<file path="config.mk">
export PLATFORM = ihp-sg13g2
export DESIGN_NAME = train_sensor_sim_flat
export DESIGN_NICKNAME = d
export VERILOG_FILES = /design/src/rtl/train_sensor_sim_if.sv /design/src/rtl/train_sensor_sim.sv /design/src/flat_wrapper.sv
export SDC_FILE = /design/constraint.sdc
export NUM_CORES = 1
export LEC_CHECK = 0
export ABC_AREA = 0
export BUFFER_PORTS_ARGS = -buffer_cell sg13g2_buf_4
export CAP_MARGIN = 20
export CORE_ASPECT_RATIO = 0.7
export CORE_MARGIN = 17
export CORE_UTILIZATION = 52
export DETAILED_ROUTE_END_ITERATION = 10
export GPL_ROUTABILITY_DRIVEN = 1
export MAX_ROUTING_LAYER = Metal4
export PLACE_DENSITY = 0.85
export SLEW_MARGIN = 20
export SYNTH_ARGS = -nofsm -noshare
export SYNTH_HDL_FRONTEND = slang
export SYNTH_SLANG_ARGS = --single-unit
</file>
<file path="constraint.sdc">
create_clock -name clk -period 1.3 [get_ports clk]
set_input_delay 0.26 -clock clk [delete_from_list [all_inputs] [get_ports clk]]
set_output_delay 0.26 -clock clk [all_outputs]
set_load 0.02 [all_outputs]
</file>
<file path="src/rtl/train_sensor_sim_if.sv">
// Track-emulator bus: launch requests and switch states in, sensors and status out.
interface train_sensor_sim_if;
   logic        req;
   logic [1:0]  route;
   logic        switch2;
   logic        switch3;
   logic        sensor1;
   logic        sensor2;
   logic        sensor3;
   logic        busy;
   logic        done;
   logic        err;
   logic        ovf;
   logic [15:0] train_cnt;

   // Track controller side: launches trains, reports switch positions.
   modport master (
      output req, route, switch2, switch3,
      input  sensor1, sensor2, sensor3, busy, done, err, ovf, train_cnt
   );

   // Emulator side.
   modport slave (
      input  req, route, switch2, switch3,
      output sensor1, sensor2, sensor3, busy, done, err, ovf, train_cnt
   );
endinterface

</file>
<file path="src/rtl/train_sensor_sim.sv">
// Train passage emulator: drives entry/exit occupancy sensors for a track
// controller, waits for the required switch, counts completed trains and
// holds one pending launch request.
module train_sensor_sim #(
   parameter int unsigned OCC_CYCLES = 100,
   parameter int unsigned GAP_CYCLES = 50,
   parameter int unsigned TIMEOUT    = 1000
) (
   input  logic              clk,
   input  logic              rst,
   train_sensor_sim_if.slave bus
);

   typedef enum logic [2:0] {IDLE, ENTER, WAIT_SW, GAP, EXIT, DONE} state_t;

   localparam logic [1:0]  ROUTE_A = 2'b01;
   localparam logic [1:0]  ROUTE_B = 2'b10;
   localparam int unsigned MAX1    = (OCC_CYCLES > GAP_CYCLES) ? OCC_CYCLES : GAP_CYCLES;
   localparam int unsigned CNT_MAX = (MAX1 > TIMEOUT) ? MAX1 : TIMEOUT;
   localparam int unsigned CW      = $clog2(CNT_MAX + 1);

   localparam logic [CW-1:0] OCC_LAST = CW'(OCC_CYCLES - 1);
   localparam logic [CW-1:0] GAP_LAST = CW'(GAP_CYCLES - 1);
   localparam logic [CW-1:0] TO_LAST  = CW'(TIMEOUT - 1);

   state_t        state_q, state_d;
   logic [CW-1:0] cnt_q, cnt_d;
   logic [1:0]    route_q, route_d;
   logic          pend_vld_q, pend_vld_d;
   logic [1:0]    pend_route_q, pend_route_d;
   logic          sensor1_q, sensor1_d;
   logic          sensor2_q, sensor2_d;
   logic          sensor3_q, sensor3_d;
   logic          busy_q, busy_d;
   logic          done_q, done_d;
   logic          err_q, err_d;
   logic          ovf_q, ovf_d;
   logic [15:0]   train_cnt_q, train_cnt_d;

   logic          req_ok;
   logic          sw_ok;
   logic          leave;

   assign req_ok = bus.req & (^bus.route);
   assign sw_ok  = (route_q == ROUTE_A) ? bus.switch2 : bus.switch3;

   // Next-state, counter, pending buffer and registered-output decode.
   always_comb begin
      state_d      = state_q;
      cnt_d        = cnt_q;
      route_d      = route_q;
      pend_vld_d   = pend_vld_q;
      pend_route_d = pend_route_q;
      ovf_d        = ovf_q;
      err_d        = 1'b0;
      train_cnt_d  = train_cnt_q;
      leave        = 1'b0;

      case (state_q)
         IDLE: begin
            if (req_ok) begin
               state_d = ENTER;
               route_d = bus.route;
               cnt_d   = '0;
            end
         end
         ENTER: begin
            if (cnt_q == OCC_LAST) begin
               state_d = WAIT_SW;
               cnt_d   = '0;
            end else begin
               cnt_d = cnt_q + CW'(1);
            end
         end
         WAIT_SW: begin
            if (sw_ok) begin
               state_d = GAP;
               cnt_d   = '0;
            end else if (cnt_q == TO_LAST) begin
               err_d = 1'b1;
               leave = 1'b1;
            end else begin
               cnt_d = cnt_q + CW'(1);
            end
         end
         GAP: begin
            if (cnt_q == GAP_LAST) begin
               state_d = EXIT;
               cnt_d   = '0;
            end else begin
               cnt_d = cnt_q + CW'(1);
            end
         end
         EXIT: begin
            if (cnt_q == OCC_LAST) begin
               state_d     = DONE;
               cnt_d       = '0;
               train_cnt_d = train_cnt_q + 16'd1;
            end else begin
               cnt_d = cnt_q + CW'(1);
            end
         end
         DONE: leave = 1'b1;
         default: state_d = IDLE;
      endcase

      // A request arriving in the cycle the train ends is treated like a
      // buffered one, so it never strands in the buffer while IDLE.
      if (state_q != IDLE) begin
         if (leave) begin
            cnt_d = '0;
            if (pend_vld_q) begin
               state_d    = ENTER;
               route_d    = pend_route_q;
               pend_vld_d = req_ok;
               if (req_ok) pend_route_d = bus.route;
            end else if (req_ok) begin
               state_d = ENTER;
               route_d = bus.route;
            end else begin
               state_d = IDLE;
            end
         end else if (req_ok) begin
            if (pend_vld_q) begin
               ovf_d = 1'b1;
            end else begin
               pend_vld_d   = 1'b1;
               pend_route_d = bus.route;
            end
         end
      end

      sensor1_d = (state_d == ENTER);
      sensor2_d = (state_d == EXIT) && (route_d == ROUTE_A);
      sensor3_d = (state_d == EXIT) && (route_d == ROUTE_B);
      busy_d    = (state_d != IDLE);
      done_d    = (state_d == DONE);
   end

   // State, counters and outputs, all cleared asynchronously by rst.
   always_ff @(posedge clk or posedge rst) begin
      if (rst) begin
         state_q      <= IDLE;
         cnt_q        <= '0;
         route_q      <= '0;
         pend_vld_q   <= 1'b0;
         pend_route_q <= '0;
         sensor1_q    <= 1'b0;
         sensor2_q    <= 1'b0;
         sensor3_q    <= 1'b0;
         busy_q       <= 1'b0;
         done_q       <= 1'b0;
         err_q        <= 1'b0;
         ovf_q        <= 1'b0;
         train_cnt_q  <= '0;
      end else begin
         state_q      <= state_d;
         cnt_q        <= cnt_d;
         route_q      <= route_d;
         pend_vld_q   <= pend_vld_d;
         pend_route_q <= pend_route_d;
         sensor1_q    <= sensor1_d;
         sensor2_q    <= sensor2_d;
         sensor3_q    <= sensor3_d;
         busy_q       <= busy_d;
         done_q       <= done_d;
         err_q        <= err_d;
         ovf_q        <= ovf_d;
         train_cnt_q  <= train_cnt_d;
      end
   end

   assign bus.sensor1   = sensor1_q;
   assign bus.sensor2   = sensor2_q;
   assign bus.sensor3   = sensor3_q;
   assign bus.busy      = busy_q;
   assign bus.done      = done_q;
   assign bus.err       = err_q;
   assign bus.ovf       = ovf_q;
   assign bus.train_cnt = train_cnt_q;

endmodule

</file>
<file path="src/flat_wrapper.sv">
// flat-port wrapper written by rule: the top's interface ports become plain ports
module train_sensor_sim_flat 
#(
   parameter int unsigned OCC_CYCLES = 100,
   parameter int unsigned GAP_CYCLES = 50,
   parameter int unsigned TIMEOUT    = 1000
)
  (clk, rst, bus_req, bus_route, bus_switch2, bus_switch3, bus_sensor1, bus_sensor2, bus_sensor3, bus_busy, bus_done, bus_err, bus_ovf, bus_train_cnt);
  train_sensor_sim_if bus_i ();
  input  logic clk;
  input  logic rst;
  input wire logic [$bits(bus_i.req)-1:0] bus_req;
  input wire logic [$bits(bus_i.route)-1:0] bus_route;
  input wire logic [$bits(bus_i.switch2)-1:0] bus_switch2;
  input wire logic [$bits(bus_i.switch3)-1:0] bus_switch3;
  output wire logic [$bits(bus_i.sensor1)-1:0] bus_sensor1;
  output wire logic [$bits(bus_i.sensor2)-1:0] bus_sensor2;
  output wire logic [$bits(bus_i.sensor3)-1:0] bus_sensor3;
  output wire logic [$bits(bus_i.busy)-1:0] bus_busy;
  output wire logic [$bits(bus_i.done)-1:0] bus_done;
  output wire logic [$bits(bus_i.err)-1:0] bus_err;
  output wire logic [$bits(bus_i.ovf)-1:0] bus_ovf;
  output wire logic [$bits(bus_i.train_cnt)-1:0] bus_train_cnt;
  assign bus_i.req = bus_req;
  assign bus_i.route = bus_route;
  assign bus_i.switch2 = bus_switch2;
  assign bus_i.switch3 = bus_switch3;
  assign bus_sensor1 = bus_i.sensor1;
  assign bus_sensor2 = bus_i.sensor2;
  assign bus_sensor3 = bus_i.sensor3;
  assign bus_busy = bus_i.busy;
  assign bus_done = bus_i.done;
  assign bus_err = bus_i.err;
  assign bus_ovf = bus_i.ovf;
  assign bus_train_cnt = bus_i.train_cnt;
  train_sensor_sim #(.OCC_CYCLES(OCC_CYCLES), .GAP_CYCLES(GAP_CYCLES), .TIMEOUT(TIMEOUT)) u_core (.clk(clk), .rst(rst), .bus(bus_i));
endmodule
</file>
==> metrics.txt, run 1 <==
CTS clk-pin slew, worst paths 0.05 ns; cell mode on critical path sg13g2_nor3_2; number of buffers on the longest clock path 2; simple logic cell fraction of the synthesized area 25.3%; average wire length per cell after detail routing 22.9 um; most area-consuming cells after synthesis sg13g2_dfrbpq_1 (51%), sg13g2_nand2_1 (5.0%), sg13g2_nor2_1 (3.9%); share of the clock period used by the worst path after layout 102%; number of synthesized register bits 41; Sequential Power Share 59.4%; kind of critical path reg2reg; share of Yosys cell area claimed by the top area cell type 50.8%; cell with the largest stage delay on the worst path sg13g2_dfrbpq_2; IO Pins 30; pins over their fanout limit 0; initial core utilization 56.0%; main combinational cell family by area after synthesis simple AND/OR/NAND/NOR gates; internal cell power 0.00258 W; Die Area 14,800 um^2; count of port buffers added during placement 29; total routed wire length on the Metal2 layer 3350 um; Core ar. 7050 um^2; number of sinks driven by the clock tree 41; Post-route DRC 0; H-tree depth 3; layout-stage area growth over the synthesis result 24.0%; Vert. Die Dim 107 um; slew of the pin with the lowest slew margin 0.222 ns; overall die width 138 um; max_cap viols 0; fraction of the core area covered by cells at the end of the flow 69.5%; diode insertion count for antenna repair 0; Taps Inserted 0; Compound-Gate Fraction of Synth Area 11.4%; failing checks negative setup slack; antenna violations before repair 0; total routing usage reported by global routing 9.98%; gr ovfl total 0; Detail Route Metal4 WL 356 um; DRC violation total after the first TritonRoute iteration 163; distinct cell type count after synthesis 31; share of final-layout standard cells stronger than drive strength 1 21.6%; Synth Cell Area 3950 um^2; number of gates on the worst path with buffers counted 8; clock group share of total power 16.7%; TritonCTS clock tree built; CP bufs+invs 2; Worst R2R End u_core.bus.train_cnt[11]; FF-to-FF Start u_core.cnt_q[9]; switching power share of the total 23.5%; most common library cell in the layout ignoring fill and taps sg13g2_buf_4; Post-CTS Hold Buffers 0; xor-xnor portion of the synthesized cell area 6.24%; fin worst setup slack -0.0246 ns; number of vias per cell after detailed routing 5.92; Slew Limit Fails 0; cells on worst reg2reg path 8; buffer type at the clock tree root sg13g2_buf_4; fraction of synthesized area in multiplexers 2.34%; Max Fclk 0.755 GHz; run status finished with violations; clock buffers created by TritonCTS 9; number of cell rows 18; Hold WC Path Type in2reg; final number of setup-violating endpoints 1; Final Instance Area 4900 um^2; largest net degree at the start of global routing 9; total vias in the final route 1,893; part of the total power dissipated in combinational logic 23.9%; number of nets with antenna violations after detailed routing 0; Main synth FF type sg13g2_dfrbpq_1; via count of the first global-routing pass 1,943; hold violation count in the final report 0; placement-stage cell area 4580 um^2; clock period minus worst slack 1.32 ns; maximum single-stage delay on the critical path 0.20 ns; cell count after synthesis 236; GPL Wtd Cong 0.574; setup repair after global routing missed its margin true; later-pin clock latency in the skew report 0.23 ns; top metal layer carrying routed signals Metal4; crit-path leading delay family simple AND/OR/NAND/NOR gates; Crit. End Element flip-flop; Clock Skew 0.00816 ns; Power Density 688 nW/um^2; endpoint of the worst setup timing path u_core.bus.train_cnt[11]; sequential-to-total area share from yosys stat 50.8%; standby leakage power 167 nW; ordered cell list for the critical path nor4_2, nand4_1, buf_2, nor3_2, nand3_1, buf_4, nor3_2, xor2_1; mean instance size in the synthesized netlist 16.8 um^2; relative slew slack 91.1%; switching pwr 0.000793 W; HPWL reported at the end of detailed placement 5360 um; Crit path arrival time 1.43 ns; kind of start point of the critical path flip-flop; VDD IR max 8.29 mV; startpoint of the most critical setup path u_core.cnt_q[9]; commonest non-fill, non-tap cells in the layout sg13g2_buf_4 (42), sg13g2_dfrbpq_1 (39), sg13g2_buf_1 (32); Register-to-Register Setup Slack -0.02 ns; Syn Nets 243; Pre-Repair DR Iteration Count 4; final WL 7320 um; count of warnings emitted by yosys 1; net count of the finished layout 322; worst hold margin 0.236 ns; wire length of the first global-routing pass 11,700 um; cell type contributing the most total cell area after synthesis sg13g2_dfrbpq_1; critical-path maximum fanout 6; Metal3 WL 3610 um; required time of the worst setup path 1.40 ns
## worst reg2reg max path: stages, from the launching register on
cell and delay, ns:
sg13g2_dfrbpq_2 0.20, sg13g2_nor4_2 0.16, sg13g2_nand4_1 0.15, sg13g2_buf_2 0.13
sg13g2_nor3_2 0.11, sg13g2_nand3_1 0.12, sg13g2_buf_4 0.12, sg13g2_nor3_2 0.09
sg13g2_xor2_1 0.12
## how the worst min path moves through the flow
stage | slack (ns) | end | depth (start not counted) | from
finish | 0.24 | u_core.pend_route_q[1] | 2 | bus_route[1]
global route | 0.22 | u_core.pend_route_q[1] | 2 | bus_route[1]
CTS | 0.23 | u_core.pend_route_q[1] | 2 | bus_route[1]
detailed placement | 0.28 | u_core.bus.train_cnt[15] | 1 | u_core.bus.train_cnt[15]
global placement | 0.27 | u_core.bus.train_cnt[15] | 1 | u_core.bus.train_cnt[15]
floorplan | 0.30 | u_core.pend_route_q[0] | 1 | u_core.pend_route_q[0]
## through the flow
step / power (W) / setup WS [ns] / instances / TNS, ns
final: 0.00337 / -0.0246 / 320 / -0.0246
after global routing: 0.00355 / -0.0864 / 320 / -0.441
after CTS: 0.00332 / 0.00519 / 316 / 0
after detailed placement: 0.00276 / -0.0374 / 296 / -0.212
after global placement: 0.00273 / 0.00291 / 296 / 0
after floorplan: 0.00253 / 0.000136 / 236 / 0
## what timing repair did
action	in CTS	in global routing
pin swaps	4	11
setup buffers	4	4
gates cloned	0	0
setup endpoints to repair	18	29
resized for setup	5	15
## routing by layer
layer,track usage [%],vias up
Metal1,-,1001
Metal2,17.2,835
Metal3,11.9,57
Metal5,-,-
Metal4,0.100,0
## Yosys cell counts, drive strengths merged, types with 6 or more instances
library cell  count
dfrbpq           41
nor2             21
buf               6
nand3             9
a21o              8
nand2            27
and2             10
o21ai            16
nand4             6
inv              13
nand2b            7
nor2b             8
xor2              8
nor3              6
xnor2             9
a21oi            15
## flip-flops by register name, summed over array words and instances, names as in the netlist
signal and flops:
u_core.bus.err 1, u_core.bus.train_cnt 16, u_core.cnt_q 10, u_core.route_q 2, u_core.pend_route_q 2, u_core.state_q 3, u_core.pend_vld_q 1, u_core.bus.sensor3 1
u_core.bus.ovf 1, u_core.bus.busy 1, u_core.bus.sensor1 1, u_core.bus.done 1, u_core.bus.sensor2 1
## power by group through the flow
stage                     clock network, W  logic (W)  registers [W]
final                             0.000563   0.000808        0.00200
after global routing              0.000634   0.000902        0.00202
after CTS                         0.000580   0.000741        0.00200
after detailed placement                 0   0.000734        0.00202
after global placement                   0   0.000714        0.00202
after floorplan                          0   0.000472        0.00205
## kinds of logic (layout without fill, tap and decap cells)
| family | count (synthesis) | in the layout |
|---|---|---|
| AOI/OAI and AO/OA | 44 | 44 |
| xor gates and xnor gates | 17 | 17 |
| buffers and inverters | 19 | 103 |
| DFF | 41 | 41 |
| muxes | 5 | 5 |
| and+or+nand+nor | 110 | 110 |
## final cells by class
class                      count  area [um^2]
timing repair buffer          74          807
sequential                    41         2010
clock inverter                 7         38.1
clock buffer                   9          131
inverter                      13         70.8
fill                         337         2150
multi-input combinational    176         1840
No activity file was read; power rests on OpenSTA's default activity.
==> inputs of run 2 (changes only) <==
Settings changed: CORE_UTILIZATION 52 to 57, PLACE_DENSITY 0.85 to 0.88.
Clock period 1.3 ns to 1.35 ns, I/O delays scaled along.
==> run 2 against run 1 <==
The flow still finishes with violations (negative setup slack). Clock power decreased by 1%. Critical endpoint is now u_core.bus.train_cnt[10]. Non-clock buffer count increased by 1. Sequential power decreased by 3%. Final area increased by 0.63%. Flip-flop and latch count unchanged. Utilization increased by 8.1 points. Count of clock-buffer cells in the layout unchanged. Global-route usage increased by 1.3 points. Total power decreased by 2.8%.
==> metrics.txt, run 2 (synthesized netlist as in run 1, its figures left out) <==
max_cap viols 0 (unchanged); final WL 8150 um (+11%); FF-to-FF Start u_core.cnt_q[8]; CTS clk-pin slew, worst paths 0.05 ns (about the same); relative slew slack 86.4% (-4.8 points); total routing usage reported by global routing 11.3% (+1.3 points); commonest non-fill, non-tap cells in the layout sg13g2_buf_4 (40), sg13g2_dfrbpq_1 (38), sg13g2_buf_1 (33); startpoint of the lowest-slack hold path bus_route[1]; Worst R2R End u_core.bus.train_cnt[10]; number of sinks driven by the clock tree 41 (unchanged); ordered cell list for the critical path nor4_2, nand4_1, buf_4, nor3_2, nand3_1, buf_2, nor2_1, xnor2_1; Hold WC Path Type in2reg; later-pin clock latency in the skew report 0.23 ns (about the same); Worst Hold Path Cells 2 (unchanged); Core ar. 6350 um^2 (-9.9%); minimum setup slack after placement -0.0237 ns (+0.0137 ns); gr ovfl total 0 (unchanged); H-tree depth 3 (unchanged); cells on worst reg2reg path 8 (unchanged); Clock Skew 0.00977 ns (+0.00161 ns); setup repair after global routing missed its margin true; number of standard cells in the layout, taps in and fillers out 321 (+0.31%); failing checks negative setup slack; share of final-layout standard cells stronger than drive strength 1 23.1% (+1.5 points); final number of setup-violating endpoints 3 (+2); fraction of the core area covered by cells at the end of the flow 77.6% (+8.1 points); kind of critical path reg2reg; crit-path leading delay family simple AND/OR/NAND/NOR gates; IO Pins 30 (unchanged); count of port buffers added during placement 29 (unchanged); largest net degree at the start of global routing 9 (unchanged); Pre-Repair DR Iteration Count 4 (unchanged); TritonCTS clock tree built; CP bufs+invs 2 (unchanged); Power Density 665 nW/um^2 (-3.4%); GPL Wtd Cong 0.581 (+1.1%); run status finished with violations; Slew Limit Fails 0 (unchanged); VDD IR max 6.28 mV (-24%); buffer type at the clock tree root sg13g2_buf_4; most common library cell in the layout ignoring fill and taps sg13g2_buf_4; total vias in the final route 2,026 (+7.0%); wire length of the first global-routing pass 12,500 um (+7.1%); overall die width 134 um (-3.4%); Post-CTS Hold Buffers 0 (unchanged); HPWL reported at the end of detailed placement 5760 um (+7.6%); required time of the worst setup path 1.45 ns (+0.05 ns); Placed Cells 292 (-1.4%); hold violation count in the final report 0 (unchanged); multi-input combinational cell area 1860 um^2 (+0.98%); standby leakage power 125 nW (-25%); slew of the pin with the lowest slew margin 0.342 ns (+0.120 ns); clock buffers created by TritonCTS 9 (unchanged); fin worst setup slack -0.0265 ns (-0.00189 ns); pins over their fanout limit 0 (unchanged); register area 2010 um^2 (about the same); Die Area 13,800 um^2 (-6.3%); via count of the first global-routing pass 2,013 (+3.6%); number of cell rows 17 (-1); Crit path arrival time 1.48 ns (+0.05 ns); Taps Inserted 0 (unchanged); placement-stage cell area 4540 um^2 (-0.91%); initial core utilization 62.2% (+6.2 points); clock period minus worst slack 1.38 ns (+0.0519 ns); Final Instance Area 4930 um^2 (+0.63%); flip-flop count of the largest register, all copies and words added 16 (unchanged); endpoint of the worst hold-timing path u_core.pend_route_q[1]; DRC violation total after the first TritonRoute iteration 237 (+45%); Register-to-Register Setup Slack -0.03 ns (about the same); antenna violations before repair 0 (unchanged); Final Power 0.00328 W (-2.8%); Post-route DRC 0 (unchanged); maximum single-stage delay on the critical path 0.20 ns (about the same); diode insertion count for antenna repair 0 (unchanged); net count of the finished layout 323 (+0.31%); cell with the largest stage delay on the worst path sg13g2_dfrbpq_2; average wire length per cell after detail routing 25.4 um (+11%); Crit. End Element flip-flop; critical-path maximum fanout 6 (unchanged); Max Fclk 0.726 GHz (-3.8%); layout-stage area growth over the synthesis result 24.8%; number of buffers on the longest clock path 2 (unchanged); number of nets with antenna violations after detailed routing 0 (unchanged); kind of start point of the critical path flip-flop; share of the clock period used by the worst path after layout 102% (about the same); number of vias per cell after detailed routing 6.31 (+6.7%); count of fill cells added during filler insertion 259 (-23%); Vert. Die Dim 104 um (-3.1%)
## run 2: what timing repair did
action,in CTS,in global routing
setup buffers,3,12
endpoints found under the setup margin,11,27
resized for setup,4,22
pin swaps,3,12
## run 2: how the worst max path moves through the flow
stage                    startpoint                        to  slack, ns  cells past startpoint
global route        u_core.cnt_q[8]  u_core.bus.train_cnt[10]      -0.13                      8
global placement        bus_switch3           u_core.cnt_q[6]       0.08                      8
CTS                 u_core.cnt_q[2]  u_core.bus.train_cnt[11]      0.006                      8
floorplan           u_core.cnt_q[7]  u_core.bus.train_cnt[11]      0.002                      7
finish              u_core.cnt_q[8]  u_core.bus.train_cnt[10]      -0.03                      8
detailed placement  u_core.cnt_q[5]   u_core.bus.train_cnt[9]      -0.02                      8
## run 2: through the flow
step	TNS [ns]	hold WS (ns)
6_report	-0.0393	0.248
5_1_grt	-1.21	0.236
4_1_cts	0	0.237
3_5_place_dp	-0.0426	0.278
3_3_place_gp	0	0.275
2_1_floorplan	0	0.299
## run 2: cell type report
class | count | share of cell area, %
clock buffers | 9 | 2.65
clock inverters | 7 | 0.772
inverters | 13 | 1.43
multi-input cells | 176 | 37.7
flip-flops and latches | 41 | 40.8
repair buffers | 75 | 16.6
## run 2: per-layer routing
| metal | part of all wire (%) | wire (um) | vias up | GRT usage (%) |
|---|---|---|---|---|
| Metal1 | - | - | 1007 | - |
| Metal4 | 7.2 | 584 | 0 | 0.575 |
| Metal5 | 0 | 0 | - | - |
| Metal2 | 47 | 3820 | 912 | 19.1 |
| Metal3 | 46 | 3750 | 107 | 13.5 |
## run 2: power by group
part | switching [W] | total, W | internal (W)
Clock | 0.000295 | 0.000556 | 0.000261
Combinational | 0.000402 | 0.000771 | 0.000368
Sequential | 0.0000892 | 0.00195 | 0.00186
Total | 0.000786 | 0.00328 | 0.00249
==> inputs of run 3 (changes only) <==
Settings changed: CORE_MARGIN 17 to 22.
==> run 3 against run 2 <==
The run now ends clean. Combinational power shrank 4.4%. Register-to-register slack gained 0.06 ns. Global-route usage shrank 2.2 points. Clock skew shrank 0.0049 ns. First-iteration DRC count shrank 54%. Critical path depth shrank 1. Sequential share of layout area grew 0.74 points. Critical endpoint is now u_core.bus.sensor1. Highest routed layer unchanged.
==> metrics.txt, run 3 (synthesized netlist as in run 1, its figures left out) <==
Pre-Repair DR Iteration Count 4 (unchanged); number of nets with antenna violations after detailed routing 0 (unchanged); net count of the finished layout 317 (-1.9%); Taps Inserted 0 (unchanged); hold violation count in the final report 0 (unchanged); run status complete, no violations; cell with the largest stage delay on the worst path sg13g2_nor4_1; Crit. End Element flip-flop; Final Instance Area 4850 um^2 (-1.7%); initial core utilization 58.5% (-3.7 points); count of port buffers added during placement 29 (unchanged); fraction of the core area covered by cells at the end of the flow 71.7% (-5.9 points); Die Area 16,300 um^2 (+18%); placement-stage cell area 4560 um^2 (+0.28%); GPL Wtd Cong 0.603 (+3.8%); part of the total power dissipated in combinational logic 22.7% (-0.8 points); max_cap viols 0 (unchanged); layout-stage area growth over the synthesis result 22.7%; gr ovfl total 0 (unchanged); kind of start point of the critical path flip-flop; VDD IR max 16.6 mV (+160%); critical-path maximum fanout 5 (-1); Clock Skew 0.00491 ns (-0.00486 ns); final number of setup-violating endpoints 0 (-3); CTS clk-pin slew, worst paths 0.05 ns (about the same); HPWL reported at the end of detailed placement 5610 um (-2.8%); share of the clock period used by the worst path after layout 97.3% (-4.6 points); flip-flop count of the largest register, all copies and words added 16 (unchanged); Post-CTS Hold Buffers 0 (unchanged); Power Density 669 nW/um^2 (+0.64%); Core ar. 6760 um^2 (+6.4%); switching pwr 0.000765 W (-2.7%); standby leakage power 149 nW (+19%); internal cell power 0.00248 W (-0.53%); DRC violation total after the first TritonRoute iteration 110 (-54%); Max Fclk 0.761 GHz (+4.7%); slew of the pin with the lowest slew margin 0.324 ns (-0.0180 ns); largest net degree at the start of global routing 9 (unchanged); number of vias per cell after detailed routing 6.10 (-3.3%); via count of the first global-routing pass 1,950 (-3.1%); CP bufs+invs 1 (-1); kind of critical path reg2reg; Post-route DRC 0 (unchanged); relative slew slack 87.1% (+0.72 points); required time of the worst setup path 1.46 ns (about the same); diode insertion count for antenna repair 0 (unchanged); pins over their fanout limit 0 (unchanged); Slew Limit Fails 0 (unchanged); ordered cell list for the critical path nor2b_1, nand4_1, buf_4, nor4_1, nand2b_1, a21o_1, a21o_1; average wire length per cell after detail routing 24.4 um (-4.0%); H-tree depth 3 (unchanged); switching power share of the total 23.6% (-0.41 points); setup repair after global routing missed its margin true; Sequential Power Share 60.5% (+0.9 points); most common library cell in the layout ignoring fill and taps sg13g2_buf_4; buffer type at the clock tree root sg13g2_buf_4; Vert. Die Dim 114 um (+9.6%); number of cell rows 18 (+1); total vias in the final route 1,923 (-5.1%); number of sinks driven by the clock tree 41 (unchanged); final WL 7680 um (-5.8%); maximum single-stage delay on the critical path 0.21 ns (about the same); Crit path arrival time 1.43 ns (-0.05 ns); clock buffers created by TritonCTS 9 (unchanged); crit-path leading delay family simple AND/OR/NAND/NOR gates; cell mode on critical path sg13g2_a21o_1; IO Pins 30 (unchanged); commonest non-fill, non-tap cells in the layout sg13g2_buf_4 (42), sg13g2_dfrbpq_1 (37), sg13g2_nand2_1 (27), sg13g2_buf_1 (27); share of final-layout standard cells stronger than drive strength 1 21.3% (-1.8 points); clock group share of total power 16.8% (about the same); total routing usage reported by global routing 9.09% (-2.2 points); Hold WC Path Type in2reg; later-pin clock latency in the skew report 0.23 ns (about the same); antenna violations before repair 0 (unchanged); wire length of the first global-routing pass 11,700 um (-6.4%); clock period minus worst slack 1.31 ns (-0.0623 ns); TritonCTS clock tree built; overall die width 144 um (+7.5%); number of buffers on the longest clock path 2 (unchanged)
## run 3: layout make-up
class | instances | area [um^2]
Sequential cell | 41 | 2020
Fill cell | 318 | 1910
Multi-Input combinational cell | 176 | 1820
Timing Repair Buffer | 69 | 771
Clock buffer | 9 | 131
Inverter | 13 | 70.8
Clock inverter | 7 | 38.1
## run 3: what timing repair did
action,4_1_cts,5_1_grt
pin swaps,0,10
setup buffers,0,9
setup endpoints to repair,5,30
gates resized for setup,1,15
hold endpoints to repair,0,0
## run 3: path summary, 6_finish.rpt
path | slack (ns) | depth (start not counted) | from | endpoint
max | 0.04 | 7 | u_core.cnt_q[6] | u_core.bus.sensor1
min | 0.25 | 2 | bus_route[1] | u_core.pend_route_q[1]
max reg2reg | 0.04 | 7 | u_core.cnt_q[6] | u_core.bus.sensor1
min reg2reg | 0.29 | 1 | u_core.bus.train_cnt[15] | u_core.bus.train_cnt[15]
max in group asynchronous | 0.63 | 4 | rst | u_core.cnt_q[3]
min in group asynchronous | 0.36 | 2 | rst | u_core.bus.train_cnt[7]
## run 3: layer usage
layer	share of wire (%)	up-vias	track usage [%]	wire length [um]
Metal1	-	990	-	-
Metal2	50	874	16.0	3870
Metal3	46	59	10.5	3530
Metal4	3.6	0	0.266	275
Metal5	0	-	-	0
## run 3: power groups by stage
| stage | clock [W] | combinational [W] | sequential, W |
|---|---|---|---|
| finish | 0.000545 | 0.000737 | 0.00196 |
| global route | 0.000607 | 0.000812 | 0.00198 |
| CTS | 0.000553 | 0.000661 | 0.00195 |
| detailed placement | 0 | 0.000658 | 0.00197 |
| global placement | 0 | 0.000628 | 0.00196 |
| floorplan | 0 | 0.000450 | 0.00197 |
## run 3: per-stage QoR
stage	hold slack [ns]	total power (W)	TNS, ns	cells	worst slack, ns
after global routing	0.237	0.00340	-0.342	315	-0.0560
final	0.254	0.00325	0	315	0.0359
after detailed placement	0.280	0.00262	-0.0548	291	-0.0242
after CTS	0.247	0.00316	0	307	0.0142
after global placement	0.276	0.00258	0	291	0.0904
after floorplan	0.299	0.00242	0	236	0.00218
